### config.mk
export PLATFORM = ihp-sg13g2
export DESIGN_NAME = rsa_block_sequencer
export DESIGN_NICKNAME = d
export VERILOG_FILES = /design/src/rtl/rsa_pkg.sv /design/src/rtl/rsa_watchdog.sv /design/src/rtl/rsa_block_sequencer.sv
export SDC_FILE = /design/constraint.sdc
export NUM_CORES = 1
export LEC_CHECK = 0
export BUFFER_PORTS_ARGS = -buffer_cell sg13g2_buf_1
export CORE_MARGIN = 30
export CORE_UTILIZATION = 35
export CTS_CLUSTER_SIZE = 5
export DETAILED_ROUTE_END_ITERATION = 7
export HOLD_SLACK_MARGIN = 0.02
export PLACE_DENSITY = 0.64
export REMOVE_ABC_BUFFERS = 1
export SKIP_LAST_GASP = 1
export SYNTH_ARGS = -nofsm -noshare
export SYNTH_HDL_FRONTEND = slang
export SYNTH_SLANG_ARGS = --single-unit
### constraint.sdc
create_clock -name clk -period 2.4 [get_ports clk]
set_input_delay 0.36 -clock clk [delete_from_list [all_inputs] [get_ports clk]]
set_output_delay 0.36 -clock clk [all_outputs]
set_load 0.005 [all_outputs]
### src/rtl/rsa_pkg.sv
// Shared definitions for the RSA job sequencer and the RSA core wrapper:
// sequencer state encoding and default parameter values.
package rsa_pkg;

    typedef enum logic [2:0] {
        ST_KEYWAIT = 3'd0,
        ST_IDLE    = 3'd1,
        ST_LOAD    = 3'd2,
        ST_RUN     = 3'd3,
        ST_HOLD    = 3'd4
    } state_t;

    localparam int DEF_WIDTH             = 32;
    localparam int DEF_LOAD_CYCLES       = 2;
    localparam int DEF_TIMEOUT_CYCLES    = 1 << 20;
    localparam int DEF_KEY_SETTLE_CYCLES = 4096;

endpackage

### src/rtl/rsa_watchdog.sv
// Loadable down-counter. expired is set only once a value has been loaded and
// has counted down to zero, so a cleared counter never reports expiry.
module rsa_watchdog #(
    parameter int CW = 21
) (
    input  logic          clk,
    input  logic          reset,
    input  logic          clear,
    input  logic          load,
    input  logic [CW-1:0] load_value,
    input  logic          enable,
    output logic          loaded,
    output logic          expired
);

    logic [CW-1:0] count;

    always_ff @(posedge clk) begin
        if (reset || clear) begin
            count  <= '0;
            loaded <= 1'b0;
        end else if (load) begin
            count  <= load_value;
            loaded <= 1'b1;
        end else if (enable && count != '0) begin
            count <= count - 1'b1;
        end
    end

    assign expired = loaded && (count == '0);

endmodule

### src/rtl/rsa_block_sequencer.sv
// Job sequencer around the RSA core: accepts one message per job, parks and
// restarts the exponentiator, bounds each job with a watchdog, returns the result.
module rsa_block_sequencer
    import rsa_pkg::*;
#(
    parameter int WIDTH             = DEF_WIDTH,
    parameter int KEY_SETTLE_CYCLES = DEF_KEY_SETTLE_CYCLES,
    parameter int LOAD_CYCLES       = DEF_LOAD_CYCLES,
    parameter int TIMEOUT_CYCLES    = DEF_TIMEOUT_CYCLES
) (
    input  logic               clk,
    input  logic               reset,
    input  logic               s_valid,
    output logic               s_ready,
    input  logic [WIDTH-1:0]   s_data,
    input  logic               s_mode,
    output logic [WIDTH-1:0]   core_msg_in,
    output logic               core_encrypt_decrypt,
    output logic               core_reset1,
    input  logic [2*WIDTH-1:0] core_msg_out,
    input  logic               core_finish,
    output logic               m_valid,
    input  logic               m_ready,
    output logic [2*WIDTH-1:0] m_data,
    output logic               m_timeout,
    output state_t             dbg_state
);

    // Handshakes: a transfer happens on a rising edge where valid and ready are
    // both 1; ready/valid are decoded from state only, never from the peer.

    localparam int WD_MAX = (KEY_SETTLE_CYCLES > TIMEOUT_CYCLES) ? KEY_SETTLE_CYCLES : TIMEOUT_CYCLES;
    localparam int CW     = $clog2(WD_MAX + 1);
    localparam int LCW    = $clog2(LOAD_CYCLES + 1);

    state_t          state, state_n;
    logic [LCW-1:0]  load_cnt;
    logic            first_run;
    logic            wd_clear, wd_load, wd_enable, wd_loaded, wd_expired;
    logic [CW-1:0]   wd_value;
    logic            run_finish;

    rsa_watchdog #(.CW(CW)) u_watchdog (
        .clk        (clk),
        .reset      (reset),
        .clear      (wd_clear),
        .load       (wd_load),
        .load_value (wd_value),
        .enable     (wd_enable),
        .loaded     (wd_loaded),
        .expired    (wd_expired)
    );

    // The first RUN cycle masks a finish left over from the previous job.
    assign run_finish = core_finish && !first_run;

    always_ff @(posedge clk) begin
        if (reset) state <= ST_KEYWAIT;
        else       state <= state_n;
    end

    always_comb begin
        state_n   = state;
        wd_clear  = 1'b0;
        wd_load   = 1'b0;
        wd_value  = '0;
        wd_enable = 1'b0;
        unique case (state)
            ST_KEYWAIT: begin
                // The loading cycle is itself one of the settle cycles.
                if (wd_expired) begin
                    state_n = ST_IDLE;
                end else if (!wd_loaded) begin
                    wd_load  = 1'b1;
                    wd_value = CW'(KEY_SETTLE_CYCLES - 2);
                end else begin
                    wd_enable = 1'b1;
                end
            end
            ST_IDLE: begin
                wd_clear = 1'b1;
                if (s_valid) state_n = ST_LOAD;
            end
            ST_LOAD: begin
                if (load_cnt == LCW'(LOAD_CYCLES - 1)) begin
                    state_n  = ST_RUN;
                    wd_load  = 1'b1;
                    wd_value = CW'(TIMEOUT_CYCLES - 1);
                end
            end
            ST_RUN: begin
                wd_enable = 1'b1;
                if (run_finish || wd_expired) state_n = ST_HOLD;
            end
            ST_HOLD: begin
                if (m_ready) state_n = ST_IDLE;
            end
            default: state_n = ST_KEYWAIT;
        endcase
    end

    always_ff @(posedge clk) begin
        if (reset) begin
            core_msg_in          <= '0;
            core_encrypt_decrypt <= 1'b0;
            m_data               <= '0;
            m_timeout            <= 1'b0;
            load_cnt             <= '0;
            first_run            <= 1'b0;
        end else begin
            if (state == ST_IDLE && s_valid) begin
                core_msg_in          <= s_data;
                core_encrypt_decrypt <= s_mode;
            end
            load_cnt  <= (state == ST_LOAD) ? load_cnt + 1'b1 : '0;
            first_run <= (state == ST_LOAD);
            if (state == ST_RUN) begin
                if (run_finish) begin
                    m_data    <= core_msg_out;
                    m_timeout <= 1'b0;
                end else if (wd_expired) begin
                    m_data    <= '0;
                    m_timeout <= 1'b1;
                end
            end
        end
    end

    assign s_ready     = (state == ST_IDLE);
    assign m_valid     = (state == ST_HOLD);
    assign core_reset1 = (state != ST_RUN);
    assign dbg_state   = state;

endmodule

==> qor.yml, run 1 <==
synthTopCellsByArea: "dfrbpq_1 (56%), nand2_1 (14%), o21ai_1 (6.3%)"
timing.rr.start: "u_watchdog.count[8]"
switching_share_pct: 21.5
synth_area_sq_um: 11100
ys_ff_latch: 126
whs_endpoint: "m_data[56]"
power.share.clock_pct: 39.8
topRoutingLayerUsed: "Metal4"
clk_pin_slew_worst_paths_ns: 0.02
syn_inst: 663
mostFrequentLayoutCells: "buf_1 (252), nand2_1 (210), dfrbpq_1 (126), tiehi (126), o21ai_1 (77)"
drc: 0
comb_power_share_pct: 13.4
synth_top_cell_by_area: "dfrbpq_1"
die-area_sq_um: 56600
avgSynthCellArea_sq_um: 16.7
period_share_pct: 74.3
num_rows: 46
worstMarginPinSlew_ns: 0.408
status: "complete, but fails checks"
grt_max_degree: 17
end_kind: "flop"
cts_buffers: 49
cts_resized: 0
die_h_um: 238
root_buffer: "buf_8"
n_fill_cell: 1841
fmax_ghz: 0.561
rsz0062_at_grt: "no"
cp.required_ns: 2.64
p_switching_uw: 1490
ctsHoldBuffers: 0
cts_max_level: 5
cts_setup_buffers: 0
die_w_um: 238
p_leak_uw: 1.08
drt_iter0_markers: 211
wl_metal3_mm: 14.5
slew_viol_final: 0
worstSetupPathType: "reg -> reg"
wirelength_mm: 28.3
clockBufferDepth: 3
cp_max_fo: 8
antenna_found_initial: 0
p_int_uw: 5440
slew_headroom_pct: 83.7
place_congestion: 0.589
floorplan.initialDensity_pct: 35.9
grt_pass1_vias: 5867
hold_violations: 0
rr_endpoint: "m_data[16]"
synth_cell_types: 35
yosysWarningCount: 1
grt_overflow_total: 0
drv_fanout: 1
synth_top_area_share_pct: 55.8
clock_sinks: 126
final_common_cell: "buf_1"
r2r_cells: 7
viasPerCell: 5.35
power.total_uw: 6930
core_sq_um: 30800
min-delay-start: "core_msg_out[56]"
ioPinCount: 206
pwr-share-seq_pct: 46.8
p_per_area_nw_per_um2: 470
irDropWorstVdd_v: 0.00629
place_hpwl_mm: 23.1
routedWlPerCell_um: 26.9
min_path_type: "in -> reg"
ant_nets: 0
worst_clock_skew_ns: 0.00758
ys_seq_area_share_pct: 55.8
crit_start: "u_watchdog.count[8]"
port_buffers: 205
finalSetupViolCount: 0
track_usage_pct: 6.60
drv_cap: 0
cts_tree: "built"
violations: "fanout limit"
vias: 5611
area_growth_pct: 33.4
grt_pass1_wl_mm: 42.1
min_path_cells: 3
taps: 0
worstPathArrival_ns: 2.02
wl_metal4_um: 664
drive_above_1_share_pct: 6.29
n_antenna_cell: 0
drt-metal2-wl_mm: 13.1
timing.hold.ws_ns: 0.147
period_needed_ns: 1.78
drt-pass1-iter-count: 6
clk_latency_ns: 0.37
critPathLaunchType: "flop"
r2r_slack_ns: 0.62
nNetsFinal: 1151
sequential cells by signal (all words and copies together), names as in the netlist:
signal                count
dbg_state                 3
core_encrypt_decrypt      1
load_cnt                  2
m_data                   64
m_timeout                 1
u_watchdog.count         21
first_run                 1
core_msg_in              32
u_watchdog.loaded         1
cells by family (layout without fill, tap and decap cells):
logic type             after synthesis  after routing  synth area share [%]
multiplexers                         1              1                 0.164
XOR/XNOR                             3              3                 0.394
other                                1            126                0.0656
AO/OA/AOI/OAI                      145            145                  12.6
buffers and inverters               60            321                  6.25
flip-flops                         126            126                  55.8
AND/OR/NAND/NOR                    327            327                  24.8
power groups by stage:
| stage | Clock, uW | Combinational, uW | Sequential (uW) |
|---|---|---|---|
| final | 2760 | 928 | 3250 |
| after global routing | 2900 | 1040 | 3270 |
| after CTS | 2800 | 926 | 3250 |
| after detailed placement | 0 | 922 | 3270 |
| after global placement | 0 | 920 | 3260 |
| after floorplan | 0 | 569 | 3260 |
layout make-up:
cell class	count	area, sq um	share of cell area, %
clock buffer	49	1500	10.2
clock inverter	2	10.9	0.0738
inverter	10	54.4	0.369
multi-input combinational	476	4190	28.4
sequential	126	6170	41.8
tie	126	914	6.20
timing repair buffer	260	1910	12.9
how the worst max path moves through the flow:
stage | to | depth (start not counted) | slack, ns
after global routing | m_data[16] | 7 | 0.46
after CTS | m_data[16] | 7 | 0.62
after floorplan | m_data[0] | 4 | -0.57
after global placement | m_data[16] | 7 | 0.66
final | m_data[16] | 7 | 0.62
after detailed placement | m_data[16] | 7 | 0.63
layer usage:
metal   global-route usage [%]  vias to the layer above
Metal1                       -                     2977
Metal2                    14.5                     2543
Metal3                    12.0                       91
Metal5                       0                        -
Metal4                  0.0831                        0
Yosys cell counts:
master and number:
and4_1 2, or4_1 7, and3_1 2, nand3b_1 6, a21oi_1 48, a21oi_2 2, nor3_2 2, nand2_2 1
and2_1 4, xor2_1 1, nand2_1 210, inv_1 10, nand4_1 9, nor2b_1 8, o21ai_1 77, dfrbpq_1 126
or3_1 3, buf_8 1, nor4_2 4, nor2_1 18, buf_16 6, nor4_1 8, nor3_1 15, or2_1 4
buf_2 4, buf_4 3, xnor2_1 2, tiehi 1, a221oi_1 4, nand2b_1 9, a21o_1 11, nand3_1 15
mux2_1 1, a22oi_1 3, buf_1 36
worst max-delay path, cell delays in order (launching register included):
cell	delay (ns)
dfrbpq_1	0.21
or4_1	0.30
or3_1	0.22
or3_1	0.24
a21oi_2	0.22
buf_2	0.19
buf_1	0.18
o21ai_1	0.10
metrics by stage:
stage,area (sq um),TNS [ns],cells,setup slack (ns),util (%)
CTS,14800,0,1049,0.623,47.9
floorplan,11300,-36.72,738,-0.574,-
global placement,13200,0,998,0.663,43.0
global route,14800,0,1049,0.455,47.9
finish,14800,0,1049,0.617,47.9
detailed placement,13200,0,998,0.625,43.0
(Power assumes the default switching activity.)
==> run 2: changes to the inputs <==
--- a/config.mk
+++ b/config.mk
@@ -5,13 +5,14 @@
 export SDC_FILE = /design/constraint.sdc
 export NUM_CORES = 1
 export LEC_CHECK = 0
+export ABC_AREA = 1
 export BUFFER_PORTS_ARGS = -buffer_cell sg13g2_buf_1
 export CORE_MARGIN = 30
 export CORE_UTILIZATION = 35
 export CTS_CLUSTER_SIZE = 5
 export DETAILED_ROUTE_END_ITERATION = 7
 export HOLD_SLACK_MARGIN = 0.02
-export PLACE_DENSITY = 0.64
+export PLACE_DENSITY = 0.67
 export REMOVE_ABC_BUFFERS = 1
 export SKIP_LAST_GASP = 1
 export SYNTH_ARGS = -nofsm -noshare
==> constraint.sdc (replaced) <==
create_clock -name clk -period 1.6 [get_ports clk]
set_input_delay 0.24 -clock clk [delete_from_list [all_inputs] [get_ports clk]]
set_output_delay 0.24 -clock clk [all_outputs]
set_load 0.005 [all_outputs]
==> qor.yml, run 2 <==
instances_no_fill: 1062  # +1.2%
whs_endpoint: "m_data[56]"
clk_latency_ns: 0.37  # about the same
die-area_sq_um: 54600  # -3.5%
drc: 0  # unchanged
largest_reg_flops: 64  # unchanged
taps: 0  # unchanged
ioPinCount: 206  # unchanged
syn_inst: 652  # -1.7%
synth_comb_area_leader: "simple AND/OR/NAND/NOR gates"
regMostFlops: "m_data"
die_w_um: 234  # -1.8%
ant_nets: 0  # unchanged
drive_above_1_share_pct: 7.82  # +1.5 points
nNetsFinal: 1164  # +1.1%
power.total_uw: 10700  # +54%
finalSetupViolCount: 0  # unchanged
crit_family: "simple AND/OR/NAND/NOR gates"
antenna_found_initial: 0  # unchanged
synthXorXnorAreaFrac_pct: 0.413  # +0.019 points
clock_sinks: 126  # unchanged
yosysWarningCount: 1  # unchanged
timing.rr.start: "u_watchdog.count[7]"
slew_headroom_pct: 88.5  # +4.7 points
violations: "fanout limit"
ys_ff_latch: 126  # unchanged
r2r_slack_ns: 0.16  # -0.45 ns
vias: 5324  # -5.1%
synth_mux_area_share_pct: 0  # -0.16 points
cp.required_ns: 1.84  # -0.80 ns
critPathBufInv: 2  # unchanged
top_regs: "m_data x64, core_msg_in x32, u_watchdog.count x21"
grt_max_degree: 17  # unchanged
pwr-share-seq_pct: 46.4  # -0.4 points
power.share.clock_pct: 38.5  # -1.3 points
worstMarginPinSlew_ns: 0.289  # -0.119 ns
core_sq_um: 29500  # -4.3%
drt_iter0_markers: 236  # +12%
floorplan.initialDensity_pct: 35.8  # -0.15 points
comb_power_share_pct: 15.0  # +1.6 points
wirelength_mm: 26.2  # -7.2%
period_share_pct: 89.8  # +15 points
irDropWorstVdd_v: 0.00779  # +24%
setup_tns_ns: 0  # unchanged
r2r_cells: 11  # +4
wl_metal4_um: 696  # +4.8%
min_path_cells: 3  # unchanged
synth_compound_area_share_pct: 15.7  # +3.1 points
p_switching_uw: 2320  # +55%
worst_path_max_delay_cell: "dfrbpq_1"
synth_area_sq_um: 10500  # -4.7%
mostFrequentLayoutCells: "buf_1 (247), nand2_1 (168), a21oi_1 (128), dfrbpq_1 (126), tiehi (126)"
min_path_type: "in -> reg"
port_buffers: 205  # unchanged
rr_endpoint: "m_data[51]"
avgSynthCellArea_sq_um: 16.2  # -3.1%
grt_pass1_vias: 5554  # -5.3%
switching_share_pct: 21.7  # +0.11 points
drt-metal2-wl_mm: 15.6  # +19%
critPathMaxStageDelay_ns: 0.19  # -0.11 ns
dp_cells: 1009  # +1.1%
drv_fanout: 1  # unchanged
viasPerCell: 5.01  # -6.3%
grt_overflow_total: 0  # unchanged
cp_max_fo: 8  # unchanged
synth_top_cell_by_area: "dfrbpq_1"
clockBufferDepth: 3  # unchanged
hold_violations: 0  # unchanged
wl_metal3_mm: 9.94  # -31%
synthSimpleGateAreaFrac_pct: 17.6  # -7.2 points
cts_setup_buffers: 0  # unchanged
synth_cell_types: 29  # -17%
num_rows: 45  # -2.2%
cts_max_level: 5  # unchanged
post-synth-top-count-cell: "nand2_1"
synthTopCellsByArea: "dfrbpq_1 (59%), nand2_1 (12%), a21oi_1 (11%)"
worstSetupPathType: "reg -> reg"
rsz0062_at_grt: "no"
root_buffer: "buf_8"
fmax_ghz: 0.696  # +24%
place_hpwl_mm: 21.7  # -6.1%
p_leak_uw: 0.994  # -7.6%
min-delay-start: "core_msg_out[56]"
worstPathArrival_ns: 1.68  # -0.34 ns
area_growth_pct: 38.5
final_common_cell: "buf_1"
ys_seq_area_share_pct: 58.5  # +2.7 points
worstPathCellList: "nor2_1 > nand2_1 > nor2_1 > nand2_2 > nor2b_2 > nand4_1 > and2_2 > buf_4 > buf_2 > nand2_1 > a21oi_1"
routedWlPerCell_um: 24.7  # -8.3%
ys_top_cells_by_count: "nand2_1 (168), a21oi_1 (128), dfrbpq_1 (126)"
drt-pass1-iter-count: 4  # -2
place_congestion: 0.547  # -7.1%
synth_flop_cell: "dfrbpq_1"
n_antenna_cell: 0  # unchanged
end_kind: "flop"
status: "complete, but fails checks"
clk_pin_slew_worst_paths_ns: 0.02  # about the same
worst_clock_skew_ns: 0.00477  # -0.00282 ns
drv_cap: 0  # unchanged
track_usage_pct: 6.42  # -0.18 points
grt_pass1_wl_mm: 39.0  # -7.5%
p_per_area_nw_per_um2: 732  # +56%
slew_viol_final: 0  # unchanged
cts_tree: "built"
die_h_um: 234  # -1.8%
cts_buffers: 49  # unchanged
period_needed_ns: 1.44  # -0.347 ns
critPathLaunchType: "flop"
synth_top_area_share_pct: 58.5  # +2.7 points
timing.hold.ws_ns: 0.0517  # -0.0950 ns
p_int_uw: 8380  # +54%
[run 2: cell types whose count changed in the layout (fill, tap and decap cells not counted), sizes merged, moves of 6 or more]
cell | before | now
o21ai | 77 | 50
nand4 | 9 | 1
nand2 | 211 | 172
nor3 | 17 | 9
nor2 | 18 | 30
or4 | 7 | 0
a21o | 11 | 1
nand3b | 6 | 0
inv | 12 | 66
buf | 309 | 317
a21oi | 50 | 129
nor4 | 12 | 2
[run 2: worst reg2reg max path, stage by stage, from the launching register on]
cell and delay, ns:
dfrbpq_1 0.19, nor2_1 0.07, nand2_1 0.08, nor2_1 0.10, nand2_2 0.10, nor2b_2 0.13, nand4_1 0.14, and2_2 0.17
buf_4 0.11, buf_2 0.12, nand2_1 0.05, a21oi_1 0.06
[run 2: cell families after synthesis]
kind of cell / count (synthesis)
other cells: 1
flops: 126
buf+inv: 100
simple gates: 241
compound gates: 181
xor+xnor: 3
[run 2: worst max-delay path by stage]
stage	from	to	slack, ns	depth (start not counted)
floorplan	dbg_state[1]	core_encrypt_decrypt	-0.18	6
global placement	u_watchdog.count[12]	m_data[51]	0.17	11
global route	dbg_state[1]	m_data[4]	0.01	8
finish	u_watchdog.count[7]	m_data[51]	0.16	11
CTS	u_watchdog.count[7]	m_data[29]	0.11	11
detailed placement	u_watchdog.count[7]	m_data[12]	0.13	11
[run 2: through the flow]
stage | util (%) | setup WS (ns) | area (sq um)
after floorplan | - | -0.184 | 11000
after global placement | 44.3 | 0.169 | 13100
after detailed placement | 44.3 | 0.125 | 13100
after CTS | 49.5 | 0.111 | 14600
after global routing | 49.5 | 0.0145 | 14600
final | 49.5 | 0.164 | 14600
[run 2: area by class of cell]
| type | count | area [sq um] |
|---|---|---|
| multi-input combinational | 425 | 3560 |
| fill | 1774 | 14900 |
| clock buffer | 49 | 1500 |
| clock inverter | 2 | 10.9 |
| inverter | 64 | 357 |
| timing repair buffer | 270 | 2090 |
| tie | 126 | 914 |
| sequential | 126 | 6170 |
[run 2: power groups by stage]
| stage | Combinational (uW) | Sequential, uW | Clock (uW) |
|---|---|---|---|
| detailed placement | 1610 | 5000 | 0 |
| CTS | 1620 | 4970 | 4180 |
| finish | 1600 | 4970 | 4120 |
| global route | 1830 | 5000 | 4350 |
| floorplan | 986 | 4970 | 0 |
| global placement | 1590 | 4990 | 0 |
[run 2: metal layers]
layer   global-route usage, %  share of wire (%)
Metal2                   17.5                 59
Metal3                   8.90                 38
Metal4                  0.232                2.7
Metal5                      0              0.046
[run 2: what timing repair did]
item | in CTS | in global routing
setup endpoints to repair | 0 | 10
hold buffers | 2 | 0
endpoints found under the hold margin | 2 | 0
gates resized for setup | 0 | 1
==> run 3: changes to the inputs <==
--- a/config.mk
+++ b/config.mk
@@ -12,7 +12,9 @@
 export CTS_CLUSTER_SIZE = 5
 export DETAILED_ROUTE_END_ITERATION = 7
 export HOLD_SLACK_MARGIN = 0.02
+export MAX_ROUTING_LAYER = Metal4
 export PLACE_DENSITY = 0.67
+export RECOVER_POWER = 25
 export REMOVE_ABC_BUFFERS = 1
 export SKIP_LAST_GASP = 1
 export SYNTH_ARGS = -nofsm -noshare
==> qor.yml, run 3 (synthesized netlist as in run 2, its figures left out) <==
period_needed_ns: 1.44  # +0.00710 ns
drive_above_1_share_pct: 7.79  # -0.029 points
die_h_um: 234  # unchanged
clk_latency_ns: 0.37  # about the same
slew_viol_final: 0  # unchanged
grt_max_degree: 17  # unchanged
final_util_pct: 49.8  # +0.22 points
n_fill_cell: 1764  # -0.56%
cts_buffers: 49  # unchanged
wirelength_mm: 26.3  # +0.21%
vias: 5356  # +0.60%
taps: 0  # unchanged
cp.required_ns: 1.84  # about the same
violations: "fanout limit"
drv_fanout: 1  # unchanged
fmax_ghz: 0.693  # -0.49%
cts_max_level: 5  # unchanged
routedWlPerCell_um: 24.7  # -0.17%
min_path_cells: 3  # unchanged
seq_area_sq_um: 6170  # unchanged
period_share_pct: 90.2  # +0.44 points
drt_iter0_markers: 236  # unchanged
root_buffer: "buf_8"
worstSetupPathType: "reg -> reg"
r2r_slack_ns: 0.16  # about the same
top_regs: "m_data x64, core_msg_in x32, u_watchdog.count x21"
dp_slack_ns: 0.125  # unchanged
fin_ws_ns: 0.157  # -0.00710 ns
ant_nets: 0  # unchanged
port_buffers: 205  # unchanged
slew_headroom_pct: 88.6  # +0.17 points
p_leak_uw: 0.993  # -0.12%
place_hpwl_mm: 21.7  # unchanged
track_usage_pct: 8.91  # +2.5 points
worst_clock_skew_ns: 0.00585  # +0.00109 ns
core_sq_um: 29500  # unchanged
regMostFlops: "m_data"
ioPinCount: 206  # unchanged
p_per_area_nw_per_um2: 729  # -0.43%
r2r_cells: 11  # unchanged
critPathLaunchType: "flop"
antenna_found_initial: 0  # unchanged
worstPathArrival_ns: 1.68  # about the same
die_w_um: 234  # unchanged
place_congestion: 0.682  # +25%
grt_pass1_vias: 5582  # +0.50%
drt-pass1-iter-count: 4  # unchanged
end_kind: "flop"
drc: 0  # unchanged
min-delay-start: "core_msg_out[60]"
clk_pin_slew_worst_paths_ns: 0.02  # about the same
die-area_sq_um: 54600  # unchanged
area_growth_pct: 39.1
n_antenna_cell: 0  # unchanged
status: "complete, but fails checks"
largest_reg_flops: 64  # unchanged
viasPerCell: 5.02  # +0.22%
irDropWorstVdd_v: 0.00776  # -0.48%
worstMarginPinSlew_ns: 0.285  # -0.00422 ns
min_path_type: "in -> reg"
finalSetupViolCount: 0  # unchanged
rsz0062_at_grt: "no"
clock_sinks: 126  # unchanged
rr_endpoint: "m_data[51]"
floorplan.initialDensity_pct: 35.8  # unchanged
whs_endpoint: "m_data[60]"
final_common_cell: "buf_1"
cts_setup_buffers: 0  # unchanged
drv_cap: 0  # unchanged
num_rows: 45  # unchanged
grt_pass1_wl_mm: 39.0  # +0.22%
mostFrequentLayoutCells: "buf_1 (247), nand2_1 (168), a21oi_1 (128), dfrbpq_1 (126), tiehi (126)"
hold_violations: 0  # unchanged
nNetsFinal: 1168  # +0.34%
multi_input_area_sq_um: 3560  # unchanged
cp_max_fo: 8  # unchanged
grt_overflow_total: 0  # unchanged
clockBufferDepth: 3  # unchanged
timing.rr.start: "u_watchdog.count[7]"
cts_tree: "built"
[run 3: changes by cell type in the layout (fill, tap and decap cells not counted), sizes merged]
cell | previous run | this run
dlygate4sd3 | 2 | 6
[run 3: area by class of cell]
class                           instances  area share (%)
Clock inverter                          2          0.0742
Inverter                               64            2.44
Sequential cell                       126            42.1
Timing Repair Buffer                  274            14.7
Clock buffer                           49            10.3
Tie cell                              126            6.23
Multi-Input combinational cell        425            24.2
[run 3: routing by layer]
metal   global-route usage [%]  routed length [um]  up-vias
Metal5                       -                   0        -
Metal4                   0.232                 876        0
Metal3                    8.88                9910       81
Metal2                    17.6               15500     2359
Metal1                       -                   -     2916
[run 3: how the worst max path moves through the flow]
stage                          from              endpoint
4_1_cts         u_watchdog.count[7]            m_data[29]
3_5_place_dp    u_watchdog.count[7]            m_data[12]
3_3_place_gp   u_watchdog.count[12]            m_data[51]
6_report        u_watchdog.count[7]            m_data[51]
5_1_grt                dbg_state[1]             m_data[4]
2_1_floorplan          dbg_state[1]  core_encrypt_decrypt
[run 3: through the flow]
step | instance area [sq um] | hold WS [ns] | std cells | setup TNS, ns | total power, uW
after floorplan | 11000 | 0.241 | 741 | -6.06 | 5960
after global placement | 13100 | 0.251 | 1009 | 0 | 6580
after detailed placement | 13100 | 0.255 | 1009 | 0 | 6610
after CTS | 14600 | 0.0210 | 1062 | 0 | 10800
after global routing | 14700 | 0.0205 | 1066 | 0 | 11200
final | 14700 | 0.0537 | 1066 | 0 | 10700
[run 3: where the power goes]
group	total, uW	internal, uW	switching (uW)
logic	1610	611	999
clock network	4120	2960	1160
registers	4970	4810	156
[run 3: worst max-delay path, stage by stage (launching register included)]
cell      delay (ns)
dfrbpq_1        0.19
nor2_1          0.07
nand2_1         0.08
nor2_1          0.10
nand2_2         0.10
nor2b_2         0.13
nand4_1         0.15
and2_2          0.17
buf_4           0.11
buf_2           0.12
nand2_1         0.05
a21oi_1         0.06
[run 3: repair_timing]
item                                    4_1_cts  5_1_grt
endpoints found under the setup margin        0        6
resized for setup                             0        1
hold buffers                                  2        4
endpoints found under the hold margin         2        4
